### src/rtl/lfsr_ctrl_pkg.sv
// lfsr_ctrl_pkg: shared types and sizing helpers for the LFSR sequencer.
//   lfsr_ctrl_state_t : sequencer state encoding
//   step_cnt_width()  : width of the down-counter that holds STEPS-1
//   idx_width()       : width of a requester index for n requesters

package lfsr_ctrl_pkg;

   typedef enum logic [2:0] {
      StUnseeded = 3'd0,
      StIdle     = 3'd1,
      StLoad     = 3'd2,
      StStep     = 3'd3,
      StDeliver  = 3'd4
   } lfsr_ctrl_state_t;

   // The counter only has to hold STEPS-1, so STEPS itself needs no extra bit.
   function automatic int unsigned step_cnt_width(input int unsigned steps);
      return (steps > 1) ? $clog2(steps) : 1;
   endfunction

   function automatic int unsigned idx_width(input int unsigned n);
      return (n > 1) ? $clog2(n) : 1;
   endfunction

endpackage

### src/rtl/rr_arbiter.sv
// rr_arbiter: combinational round-robin pick.
//   req_i   : request vector
//   ptr_i   : highest-priority index (must be < NREQ)
//   gnt_o   : one-hot winner, zero when no request
//   idx_o   : winner index
//   valid_o : any request present
// Winner is the first set bit at or after ptr_i, wrapping NREQ-1 -> 0.

module rr_arbiter import lfsr_ctrl_pkg::*; #(
   parameter int unsigned  NREQ = 4,
   localparam int unsigned IdxW = idx_width(NREQ)
) (
   input  logic [NREQ-1:0] req_i,
   input  logic [IdxW-1:0] ptr_i,
   output logic [NREQ-1:0] gnt_o,
   output logic [IdxW-1:0] idx_o,
   output logic            valid_o
);

   logic [2*NREQ-1:0] req_dbl;
   logic [NREQ-1:0]   req_rot;
   logic [IdxW-1:0]   off;
   logic [IdxW:0]     sum;

   // Rotate so that ptr_i lands at bit 0; a plain priority pick then gives
   // the offset of the winner from the pointer.
   assign req_dbl = {req_i, req_i} >> ptr_i;
   assign req_rot = req_dbl[NREQ-1:0];

   always_comb begin
      off     = '0;
      valid_o = 1'b0;
      for (int i = int'(NREQ) - 1; i >= 0; i--) begin
         if (req_rot[i]) begin
            off     = IdxW'(i);
            valid_o = 1'b1;
         end
      end
   end

   assign sum   = {1'b0, ptr_i} + {1'b0, off};
   assign idx_o = (sum >= (IdxW+1)'(NREQ)) ? IdxW'(sum - (IdxW+1)'(NREQ)) : sum[IdxW-1:0];
   assign gnt_o = valid_o ? (NREQ'(1) << idx_o) : '0;

endmodule

### src/rtl/lfsr_ctrl.sv
// lfsr_ctrl: seed handshake, step sequencer and round-robin arbiter in front
// of a single lfsr32.
//   clk_i, rst_ni      : clock, asynchronous active-low reset
//   seed_valid_i/seed_i: seed load request, held until ack or err
//   seed_ack_o         : seed accepted (pulse, during the load cycle)
//   seed_err_o         : all-zero seed rejected (pulse)
//   seeded_o           : a seed has been accepted since reset
//   req_i / gnt_o      : per-requester word request / one-hot grant pulse
//   rvalid_o, rdata_o  : delivered word, zero when not valid
//   lfsr_init_o, lfsr_go_o, lfsr_seed_o : drive lfsr32
//   lfsr_q_i           : lfsr32 state

module lfsr_ctrl import lfsr_ctrl_pkg::*; #(
   parameter int unsigned N     = 32,
   parameter int unsigned NREQ  = 4,
   parameter int unsigned STEPS = 1
) (
   input  logic            clk_i,
   input  logic            rst_ni,
   input  logic            seed_valid_i,
   input  logic [N-1:0]    seed_i,
   output logic            seed_ack_o,
   output logic            seed_err_o,
   output logic            seeded_o,
   input  logic [NREQ-1:0] req_i,
   output logic [NREQ-1:0] gnt_o,
   output logic            rvalid_o,
   output logic [N-1:0]    rdata_o,
   output logic            lfsr_init_o,
   output logic            lfsr_go_o,
   output logic [N-1:0]    lfsr_seed_o,
   input  logic [N-1:0]    lfsr_q_i
);

   localparam int unsigned IdxW = idx_width(NREQ);
   localparam int unsigned CntW = step_cnt_width(STEPS);

   lfsr_ctrl_state_t state_q, state_d;
   logic [IdxW-1:0]  ptr_q, ptr_d;
   logic [IdxW-1:0]  win_idx_q, win_idx_d;
   logic [NREQ-1:0]  win_oh_q, win_oh_d;
   logic [N-1:0]     seed_q, seed_d;
   logic [CntW-1:0]  cnt_q, cnt_d;
   logic             seeded_q, seeded_d;
   logic             err_q, err_d;

   logic [NREQ-1:0]  arb_gnt;
   logic [IdxW-1:0]  arb_idx;
   logic             arb_valid;

   rr_arbiter #(
      .NREQ (NREQ)
   ) u_rr_arbiter (
      .req_i   (req_i),
      .ptr_i   (ptr_q),
      .gnt_o   (arb_gnt),
      .idx_o   (arb_idx),
      .valid_o (arb_valid)
   );

   always_comb begin
      state_d   = state_q;
      ptr_d     = ptr_q;
      win_idx_d = win_idx_q;
      win_oh_d  = win_oh_q;
      seed_d    = seed_q;
      cnt_d     = cnt_q;
      seeded_d  = seeded_q;
      err_d     = 1'b0;

      unique case (state_q)
         StUnseeded, StIdle: begin
            // Seed loads take priority over word requests; requests are only
            // served once the LFSR holds a known, non-zero state.
            if (seed_valid_i) begin
               if (seed_i == '0) begin
                  err_d = 1'b1;
               end else begin
                  seed_d  = seed_i;
                  state_d = StLoad;
               end
            end else if ((state_q == StIdle) && arb_valid) begin
               win_idx_d = arb_idx;
               win_oh_d  = arb_gnt;
               cnt_d     = CntW'(STEPS - 1);
               state_d   = StStep;
            end
         end
         StLoad: begin
            seeded_d = 1'b1;
            state_d  = StIdle;
         end
         StStep: begin
            if (cnt_q == '0) begin
               state_d = StDeliver;
            end else begin
               cnt_d = cnt_q - CntW'(1);
            end
         end
         StDeliver: begin
            ptr_d   = (win_idx_q == IdxW'(NREQ - 1)) ? '0 : win_idx_q + IdxW'(1);
            state_d = StIdle;
         end
         default: begin
            state_d = StUnseeded;
         end
      endcase
   end

   always_ff @(posedge clk_i or negedge rst_ni) begin
      if (!rst_ni) begin
         state_q   <= StUnseeded;
         ptr_q     <= '0;
         win_idx_q <= '0;
         win_oh_q  <= '0;
         seed_q    <= '0;
         cnt_q     <= '0;
         seeded_q  <= 1'b0;
         err_q     <= 1'b0;
      end else begin
         state_q   <= state_d;
         ptr_q     <= ptr_d;
         win_idx_q <= win_idx_d;
         win_oh_q  <= win_oh_d;
         seed_q    <= seed_d;
         cnt_q     <= cnt_d;
         seeded_q  <= seeded_d;
         err_q     <= err_d;
      end
   end

   // Outputs decode straight from registered state, so an asynchronous reset
   // clears all of them without waiting for a clock.
   assign seed_ack_o  = (state_q == StLoad);
   assign lfsr_init_o = (state_q == StLoad);
   assign lfsr_go_o   = (state_q == StStep);
   assign rvalid_o    = (state_q == StDeliver);
   assign gnt_o       = rvalid_o ? win_oh_q : '0;
   assign rdata_o     = rvalid_o ? lfsr_q_i : '0;
   assign lfsr_seed_o = seed_q;
   assign seeded_o    = seeded_q;
   assign seed_err_o  = err_q;

endmodule

### config.mk
export PLATFORM = asap7
export DESIGN_NAME = lfsr_ctrl
export DESIGN_NICKNAME = d
export VERILOG_FILES = /design/src/rtl/lfsr_ctrl_pkg.sv /design/src/rtl/rr_arbiter.sv /design/src/rtl/lfsr_ctrl.sv
export SDC_FILE = /design/constraint.sdc
export NUM_CORES = 1
export LEC_CHECK = 0
export ABC_CLOCK_PERIOD_IN_PS = 330
export BUFFER_PORTS_ARGS = -buffer_cell BUFx2_ASAP7_75t_R
export CORE_UTILIZATION = 35
export CORNER = TC
export CTS_BUF_LIST = BUFx4_ASAP7_75t_R BUFx8_ASAP7_75t_R
export DETAILED_ROUTE_END_ITERATION = 10
export GPL_TIMING_DRIVEN = 0
export PLACE_DENSITY = 0.7
export SYNTH_ARGS = -nofsm -noshare
export SYNTH_HDL_FRONTEND = slang
export SYNTH_HIERARCHICAL = 1
export SYNTH_MINIMUM_KEEP_SIZE = 0
export SYNTH_SLANG_ARGS = --single-unit
### constraint.sdc
# times in ps, capacitances in fF
create_clock -name clk_i -period 330 [get_ports clk_i]
set_clock_uncertainty 5 [all_clocks]
set_input_delay 33 -clock clk_i [delete_from_list [all_inputs] [get_ports clk_i]]
set_output_delay 33 -clock clk_i [all_outputs]
set_load 2 [all_outputs]
==> results of run 1 <==
## Yosys cell counts, drive strengths merged
| master | n | area, um2 |
|---|---|---|
| AND2 | 35 | 3.12 |
| AND3 | 37 | 3.25 |
| AO21 | 37 | 3.63 |
| AO221 | 1 | 0.146 |
| AOI21 | 4 | 0.467 |
| AOI22 | 1 | 0.146 |
| BUF | 17 | 1.82 |
| DFFASRHQN | 45 | 17.1 |
| INV | 48 | 2.16 |
| NAND2 | 13 | 1.20 |
| NOR2 | 4 | 0.350 |
| OA21 | 13 | 1.33 |
| OA222 | 1 | 0.175 |
| OR2 | 3 | 0.262 |
| OR3 | 5 | 0.437 |
| OR4 | 6 | 0.612 |
| OR5 | 4 | 0.467 |
| TIEHI | 1 | 0.0437 |
| XNOR2 | 1 | 0.160 |
## per-stage QoR
stage                     worst slack (ps)  power, mW  hold slack, ps  util [%]
after floorplan                       56.5      0.627            6.84         -
after detailed placement              23.8      0.764            58.2      50.4
after global placement                24.7      0.759            58.5      50.4
after CTS                             15.3      0.859           0.492      51.4
after global routing                  3.67      0.887          0.0260      51.7
final                                 16.0      0.853            1.95      51.7
## timing repair
| action | in CTS | in global routing |
|---|---|---|
| setup buffers | 1 | 0 |
| hold endpoints to repair | 2 | 3 |
| setup endpoints to repair | 33 | 0 |
| gates resized for setup | 7 | 0 |
| hold buffers | 2 | 3 |
## worst max-delay path by stage
stage / startpoint / end / slack, ps
floorplan: state_q[1]$_DFFE_PN0P_ / rdata_o[10] / 57
global placement: state_q[1]$_DFFE_PN0P_ / rdata_o[25] / 25
detailed placement: state_q[1]$_DFFE_PN0P_ / rdata_o[19] / 24
CTS: state_q[0]$_DFFE_PN0P_ / rdata_o[19] / 15
global route: state_q[1]$_DFFE_PN0P_ / rdata_o[19] / 4
finish: state_q[0]$_DFFE_PN0P_ / rdata_o[19] / 16
## critical path: cells and delay by family, from the launching register on
kind | cells | cell delay [ps]
buffers and inverters | 4 | 83
DFF | 1 | 66
and+or+nand+nor | 2 | 68
## per-layer routing
metal | GRT usage, % | routed length (um) | vias to the layer above | share of wire [%]
M1 | - | - | 1243 | -
M2 | 15.4 | 314 | 1636 | 33
M3 | 14.5 | 433 | 224 | 46
M4 | 2.54 | 80 | 125 | 8.5
M5 | 4.84 | 113 | 0 | 12
M6 | 0 | 0 | 0 | 0
M7 | 0 | 0 | - | 0
## final cells by class
| class | count | area share (%) |
|---|---|---|
| Sequential cell | 45 | 32.4 |
| Multi-Input combinational cell | 165 | 29.9 |
| Timing Repair Buffer | 149 | 20.7 |
| Inverter | 48 | 4.18 |
| Tap cell | 74 | 4.10 |
| Tie cell | 45 | 3.74 |
| Buffer | 16 | 3.41 |
| Clock buffer | 6 | 1.30 |
| Clock inverter | 2 | 0.305 |
## flip-flops by register name (all words and copies together), names as in the netlist
register     count
lfsr_seed_o     32
ptr_q            2
seed_err_o       1
seeded_o         1
state_q          3
win_idx_q        2
win_oh_q         4
## power by group through the flow
stage | clock network [mW] | logic (mW) | registers [mW]
6_report | 0.0938 | 0.463 | 0.296
5_1_grt | 0.100 | 0.487 | 0.300
4_1_cts | 0.0958 | 0.466 | 0.297
3_5_place_dp | 0 | 0.462 | 0.302
3_3_place_gp | 0 | 0.459 | 0.301
2_1_floorplan | 0 | 0.329 | 0.298
## cell families (layout without fill, tap and decap cells)
| family | after synthesis | after routing | share of synthesized area (%) |
|---|---|---|---|
| simple gates | 107 | 107 | 26.3 |
| buf+inv | 65 | 221 | 10.8 |
| compound gates | 57 | 57 | 16.0 |
| flops | 45 | 45 | 46.3 |
| other cells | 1 | 45 | 0.119 |
| xor+xnor | 1 | 1 | 0.435 |
==> reports/results.tsv, run 1 <==
metric	value	unit
regArea	17.1	um2
max_freq	3.18	GHz
crit_chain	INVx1, OR3x2, INVx4, BUFx3, AND2x2, BUFx2	
drt_iter0_drc	62	
fin_crit	314	ps
hold_violations	0	
slowest_delay	66	ps
worst_setup_path_start_kind	register	
p_int	541	uW
dpl.hpwl	767	um
synth.distinct_cells	26	
grt_pass1_wl	1.48	mm
endpoint_kind	output pin	
cts_tree	done	
p_per_area	16200	nW/um2
reg2reg_slack	54	ps
dp_cells	537	
drt_wl_total	942	um
sequentialPowerShare	34.7	%
cts_buffers	5	
combPwrFrac	54.3	%
grt_pass1_vias	3223	
peakVddDrop	4750	uV
run_status	complete, no violations	
place.gp.congestion	0.545	
rsz0062_at_grt	no	
grt_max_degree	46	
maxCapViolations	0	
ios	145	
final_cell_mix	BUFx2 (153), DFFASRHQNx1 (45), TIEHIx1 (45)	
h-tree-depth	2	
critPathKind	register to output pin	
slew_viol_final	0	
tns	0	ps
worstMarginPinSlew	199	ps
crit_path_top_delay_cell	DFFASRHQNx1	
die_y	12.3	um
min_to	lfsr_seed_o[15]$_DFFE_PN0P_	
crit_required	292	ps
whs_path_depth	3	
synth_seq_cells	45	
power_switching	312	uW
initial_utilization	36.1	%
fin_area	52.7	um2
slew_headroom	37.8	%
nNetsFinal	546	
yosysWarnings	33	
routedWlPerCell	1.71	um
cp_max_fo	10	
grt.overflow.total	0	
die_w	12.3	um
swShare	36.5	%
num_rows	37	
pwr-share-clk	11.0	%
reg2regPathDepth	6	
hold_start	seed_i[15]	
layout_commonest_cell	BUFx2	
fillers	597	
netlist_area	36.8	um2
cts_root_buf	BUFx4	
drtPass1Iterations	3	
vias	3228	
fp.coreArea	102	um2
finalSetupViolCount	0	
diodes	0	
clockBufferDepth	2	
syn_to_final_growth	43.0	%
syn-instance-count	276	
syn_avg_cell_area	0.133	um2
finalCritPeriodShare	95.1	%
drive_above_1_share	54.6	%
cts.sinks	45	
drtAntennaViolNets	0	
yosysSeqAreaShare	46.3	%
via_per_inst	5.87	
dpl_cell_area	51.3	um2
portBuffers	143	
worstPathArrival	276	ps
timing.rr.end	win_oh_q[3]$_DFFE_PN0P_	
clk-insertion-delay-late	57	ps
grtUsageTotal	7.52	%
p_leak	42.2	nW
die-area	150	um2
multiInputGateArea	15.8	um2
r2r-start	state_q[2]$_DFFE_PN0P_	
clkTransAtPathRegs	27	ps
fin_cells	550	
drc	0	
hp-class	primary input to register	
Power figures use the tool's default switching activity.
==> run 2, diff against run 1 <==
--- a/config.mk
+++ b/config.mk
@@ -5,7 +5,7 @@
 export SDC_FILE = /design/constraint.sdc
 export NUM_CORES = 1
 export LEC_CHECK = 0
-export ABC_CLOCK_PERIOD_IN_PS = 330
+export ABC_CLOCK_PERIOD_IN_PS = 385
 export BUFFER_PORTS_ARGS = -buffer_cell BUFx2_ASAP7_75t_R
 export CORE_UTILIZATION = 35
 export CORNER = TC
@@ -13,6 +13,7 @@
 export DETAILED_ROUTE_END_ITERATION = 10
 export GPL_TIMING_DRIVEN = 0
 export PLACE_DENSITY = 0.7
+export REMOVE_ABC_BUFFERS = 1
 export SYNTH_ARGS = -nofsm -noshare
 export SYNTH_HDL_FRONTEND = slang
 export SYNTH_HIERARCHICAL = 1
==> constraint.sdc (replaced) <==
# times in ps, capacitances in fF
create_clock -name clk_i -period 385 [get_ports clk_i]
set_clock_uncertainty 5 [all_clocks]
set_input_delay 38.5 -clock clk_i [delete_from_list [all_inputs] [get_ports clk_i]]
set_output_delay 38.5 -clock clk_i [all_outputs]
set_load 2 [all_outputs]
==> reports/results.tsv, run 2 (synthesis gave the netlist of run 1 again) <==
metric	value	unit	change
crit_chain	INVx1, OR3x1, INVx3, AND2x2, BUFx2		
clkTransAtPathRegs	26	ps	about the same
critPathKind	register to output pin		
rsz0062_at_grt	no		
cts_tree	done		
pwr-share-clk	10.8	%	-0.2 points
cts.sinks	45		unchanged
worstMarginPinSlew	263	ps	+63.7 ps
p_int	451	uW	-17%
final_cell_mix	BUFx2 (146), DFFASRHQNx1 (45), TIEHIx1 (45)		
die_w	12.3	um	unchanged
fp.coreArea	102	um2	unchanged
crit_path_top_delay_cell	DFFASRHQNx1		
fin_cells	532		-3.3%
run_status	complete, no violations		
place.gp.congestion	0.552		+1.3%
postCtsSetupBuffers	0		-1
cts_buffers	5		unchanged
hold_violations	0		unchanged
drtPass1Iterations	3		unchanged
grtUsageTotal	7.10	%	-0.42 points
endpoint_kind	output pin		
diodes	0		unchanged
p_per_area	14100	nW/um2	-13%
cp_max_fo	37		+27
routedWlPerCell	1.67	um	-2.3%
drt_wl_total	890	um	-5.5%
initial_utilization	36.1	%	unchanged
clk-insertion-delay-late	55	ps	-2 ps
dpl.hpwl	698	um	-9.0%
critPathBufInv	3		-1
drt_iter0_drc	60		-3.2%
fin_crit	357	ps	
grt_pass1_vias	3266		+1.3%
dp_cells	521		-3.0%
die-area	150	um2	unchanged
combPwrFrac	53.5	%	-0.8 points
largest_reg_flops	32		unchanged
cts_root_buf	BUFx4		
clockBufferDepth	2		unchanged
power_switching	261	uW	-16%
worst_setup_path_start_kind	register		
grt_max_degree	46		unchanged
drtAntennaViolNets	0		unchanged
syn_to_final_growth	37.7	%	
crit_required	342	ps	+50 ps
worstPathArrival	313	ps	+37 ps
ios	145		unchanged
finalCritPeriodShare	92.7	%	
num_rows	37		unchanged
p_leak	38.3	nW	-9.3%
nNetsFinal	528		-3.3%
hp-class	primary input to register		
max_freq	2.80	GHz	
drc	0		unchanged
die_y	12.3	um	unchanged
vias	3098		-4.0%
slew_headroom	17.9	%	-20 points
finalSetupViolCount	0		unchanged
grt.overflow.total	0		unchanged
slowest_delay	61	ps	-5 ps
maxCapViolations	0		unchanged
via_per_inst	5.82		-0.78%
h-tree-depth	2		unchanged
sequentialPowerShare	35.7	%	+1.0 points
crit_family	buffers and inverters		
grt_pass1_wl	1.41	mm	-4.5%
portBuffers	144		+0.70%
peakVddDrop	3280	uV	-31%
layout_commonest_cell	BUFx2		
utilization	49.7	%	-1.9 points
swShare	36.7	%	+0.14 points
slew_viol_final	0		unchanged
reg2reg_slack	40	ps	-14 ps
drive_above_1_share	52.8	%	-1.8 points
[run 2: cell count changes in the layout (fill, tap and decap cells not counted), sizes merged]
cell   previous run  this run
BUF             171       153
INV              50        49
NAND2            13        14
[run 2: timing repair]
| action | in CTS | in global routing |
|---|---|---|
| hold buffers | 2 | 0 |
| gates cloned | 1 | 0 |
| endpoints found under the hold margin | 2 | 0 |
| resized for setup | 2 | 2 |
| setup endpoints to repair | 65 | 61 |
[run 2: layout make-up]
type / count / area [um2]
clock buffers: 7 / 0.714
clock inverters: 1 / 0.0875
fillers: 590 / 51.2
inverters: 48 / 2.19
multi-input cells: 166 / 15.9
flip-flops and latches: 45 / 17.1
well taps: 74 / 2.16
tie cells: 45 / 1.97
repair buffers: 146 / 10.6
[run 2: layer usage]
layer | track usage (%) | part of all wire [%] | routed length, um | up-vias
M2 | 13.4 | 33 | 296 | 1568
M7 | 0 | 0 | 0 | -
M3 | 14.6 | 47 | 419 | 213
M6 | 0 | 0 | 0 | 0
M1 | - | - | - | 1208
M4 | 2.67 | 8.3 | 74 | 109
M5 | 4.28 | 11 | 100 | 0
[run 2: per-stage QoR]
stage               setup TNS [ps]  total power [mW]  hold slack (ps)  cell area, um2  setup slack, ps
global placement             -2699             0.636             62.1            49.6            -85.0
global route                     0             0.741             4.93            50.7             10.5
CTS                              0             0.718             5.50            50.7             7.15
floorplan                    -85.4             0.522             12.3            36.9            -3.38
detailed placement           -2671             0.640             62.9            49.6            -84.3
finish                           0             0.713             6.03            50.7             28.1
[run 2: final timing paths]
path / startpoint / endpoint / cells after the start
min in group asynchronous: rst_ni / lfsr_seed_o[6]$_DFFE_PN0P_ / 1
max: state_q[1]$_DFFE_PN0P_ / rdata_o[12] / 5
max reg2reg: state_q[2]$_DFFE_PN0P_ / lfsr_seed_o[30]$_DFFE_PN0P_ / 3
min reg2reg: lfsr_seed_o[26]$_DFFE_PN0P_ / lfsr_seed_o[26]$_DFFE_PN0P_ / 2
max in group asynchronous: rst_ni / win_idx_q[1]$_DFFE_PN0P_ / 1
min: seed_i[26] / lfsr_seed_o[26]$_DFFE_PN0P_ / 3
[run 2: power groups by stage]
stage | logic (mW) | clock network (mW) | registers, mW
2_1_floorplan | 0.266 | 0 | 0.256
3_3_place_gp | 0.378 | 0 | 0.258
3_5_place_dp | 0.381 | 0 | 0.259
4_1_cts | 0.385 | 0.0783 | 0.255
5_1_grt | 0.401 | 0.0821 | 0.258
6_report | 0.381 | 0.0771 | 0.254
[run 2: worst reg2reg max path: stages (launching register included)]
cell and delay, ps:
DFFASRHQNx1 77, AND3x1 108, NAND2x2 98, AO21x2 41
==> run 3, diff against run 2 <==
--- a/config.mk
+++ b/config.mk
@@ -6,7 +6,7 @@
 export NUM_CORES = 1
 export LEC_CHECK = 0
 export ABC_CLOCK_PERIOD_IN_PS = 385
-export BUFFER_PORTS_ARGS = -buffer_cell BUFx2_ASAP7_75t_R
+export BUFFER_PORTS_ARGS = -buffer_cell BUFx4_ASAP7_75t_R
 export CORE_UTILIZATION = 35
 export CORNER = TC
 export CTS_BUF_LIST = BUFx4_ASAP7_75t_R BUFx8_ASAP7_75t_R
==> reports/results.tsv, run 3 (synthesis gave the netlist of run 1 again) <==
metric	value	unit	change
grtUsageTotal	7.40	%	+0.29 points
routedWlPerCell	1.73	um	+3.6%
via_per_inst	5.85		+0.48%
nNetsFinal	527		-0.19%
cts_buffers	5		unchanged
p_per_area	13800	nW/um2	-1.5%
hold_violations	0		unchanged
drt_iter0_drc	71		+18%
crit_required	342	ps	about the same
finalCritPeriodShare	93.3	%	+0.55 points
grt_max_degree	46		unchanged
drc	0		unchanged
portBuffers	144		unchanged
die-area	150	um2	unchanged
die_w	12.3	um	unchanged
clk-insertion-delay-late	57	ps	+2 ps
grt_pass1_wl	1.44	mm	+1.8%
run_status	complete, no violations		
drtPass1Iterations	2		-1
peakVddDrop	3810	uV	+16%
grt.overflow.total	0		unchanged
drive_above_1_share	52.7	%	-0.10 points
worstMarginPinSlew	262	ps	-0.287 ps
dp_cells	521		unchanged
largest_reg_flops	32		unchanged
diodes	0		unchanged
cp_max_fo	37		unchanged
ios	145		unchanged
p_leak	47.4	nW	+24%
cts_tree	done		
crit_chain	INVx1, OR3x1, INVx4, AND2x2, BUFx4		
crit_path_top_delay_cell	DFFASRHQNx1		
initial_utilization	36.1	%	unchanged
layout_commonest_cell	BUFx4		
final_cell_mix	BUFx4 (149), DFFASRHQNx1 (45), TIEHIx1 (45)		
finalSetupViolCount	0		unchanged
slew_headroom	18.0	%	+0.090 points
fin_cells	531		-0.19%
worst_setup_path_start_kind	register		
cts_root_buf	BUFx4		
clockBufferDepth	2		unchanged
drtAntennaViolNets	0		unchanged
worstPathArrival	316	ps	+2 ps
endpoint_kind	output pin		
critPathKind	register to output pin		
max_freq	2.79	GHz	-0.59%
fp.coreArea	102	um2	unchanged
vias	3107		+0.29%
place.gp.congestion	0.551		-0.22%
drt_wl_total	920	um	+3.4%
h-tree-depth	2		unchanged
fillers	568		-3.7%
critPathBufInv	3		unchanged
die_y	12.3	um	unchanged
rsz0062_at_grt	no		
clkTransAtPathRegs	29	ps	+3 ps
syn_to_final_growth	48.9	%	
utilization	53.8	%	+4.0 points
maxCapViolations	0		unchanged
grt_pass1_vias	3103		-5.0%
num_rows	37		unchanged
reg2reg_slack	40	ps	about the same
fin_crit	359	ps	+2.13 ps
dpl.hpwl	721	um	+3.4%
crit_family	buffers and inverters		
total_power	759	uW	+6.5%
slew_viol_final	0		unchanged
whs	2.19	ps	-3.85 ps
hp-class	primary input to asynchronous set/reset pin		
cts.sinks	45		unchanged
slowest_delay	63	ps	+2 ps
==> run 3: power breakdown <==
| part | internal, mW | total (mW) | switching [mW] |
|---|---|---|---|
| registers | 0.228 | 0.254 | 0.0266 |
| clock network | 0.0275 | 0.0759 | 0.0484 |
| logic | 0.236 | 0.429 | 0.193 |
| total | 0.492 | 0.759 | 0.268 |
==> run 3: path summary, 6_finish.rpt <==
check                                            start                           to  cells past startpoint
setup / recovery                state_q[1]$_DFFE_PN0P_                  rdata_o[13]                      5
hold / removal                                  rst_ni   lfsr_seed_o[1]$_DFFE_PN0P_                      2
setup reg to reg                state_q[2]$_DFFE_PN0P_   lfsr_seed_o[5]$_DFFE_PN0P_                      3
hold reg to reg            lfsr_seed_o[27]$_DFFE_PN0P_  lfsr_seed_o[27]$_DFFE_PN0P_                      2
max in group asynchronous                       rst_ni       state_q[2]$_DFFE_PN0P_                      2
min in group clk_i                          seed_i[24]  lfsr_seed_o[24]$_DFFE_PN0P_                      2
==> run 3: timing repair <==
action,CTS,global route
setup buffers,0,0
gates cloned,1,0
gates resized for setup,3,2
endpoints found under the setup margin,65,33
hold buffers,1,0
hold endpoints to repair,45,0
==> run 3: cell type report <==
type / instances / area [um2] / share of cell area (%)
Sequential cell: 45 / 17.1 / 31.1
Multi-Input combinational cell: 166 / 15.9 / 29.0
Timing Repair Buffer: 145 / 14.8 / 26.9
Inverter: 48 / 2.20 / 4.01
Tap cell: 74 / 2.16 / 3.94
Tie cell: 45 / 1.97 / 3.59
Clock buffer: 5 / 0.510 / 0.931
Clock inverter: 3 / 0.262 / 0.479
==> run 3: layer usage <==
layer,wire length (um),part of all wire (%),track usage [%]
M2,303,33,14.3
M3,430,47,14.9
M4,78,8.5,2.78
M5,109,12,4.51
M6,0,0,0
M7,0,0,0
==> run 3: through the flow <==
step	setup TNS, ps	area (um2)	setup WS, ps
global placement	-2908	53.8	-91.2
finish	0	54.8	26.0
global route	0	54.8	7.56
detailed placement	-2893	53.8	-91.7
floorplan	-85.4	36.9	-3.38
CTS	0	54.8	0.872
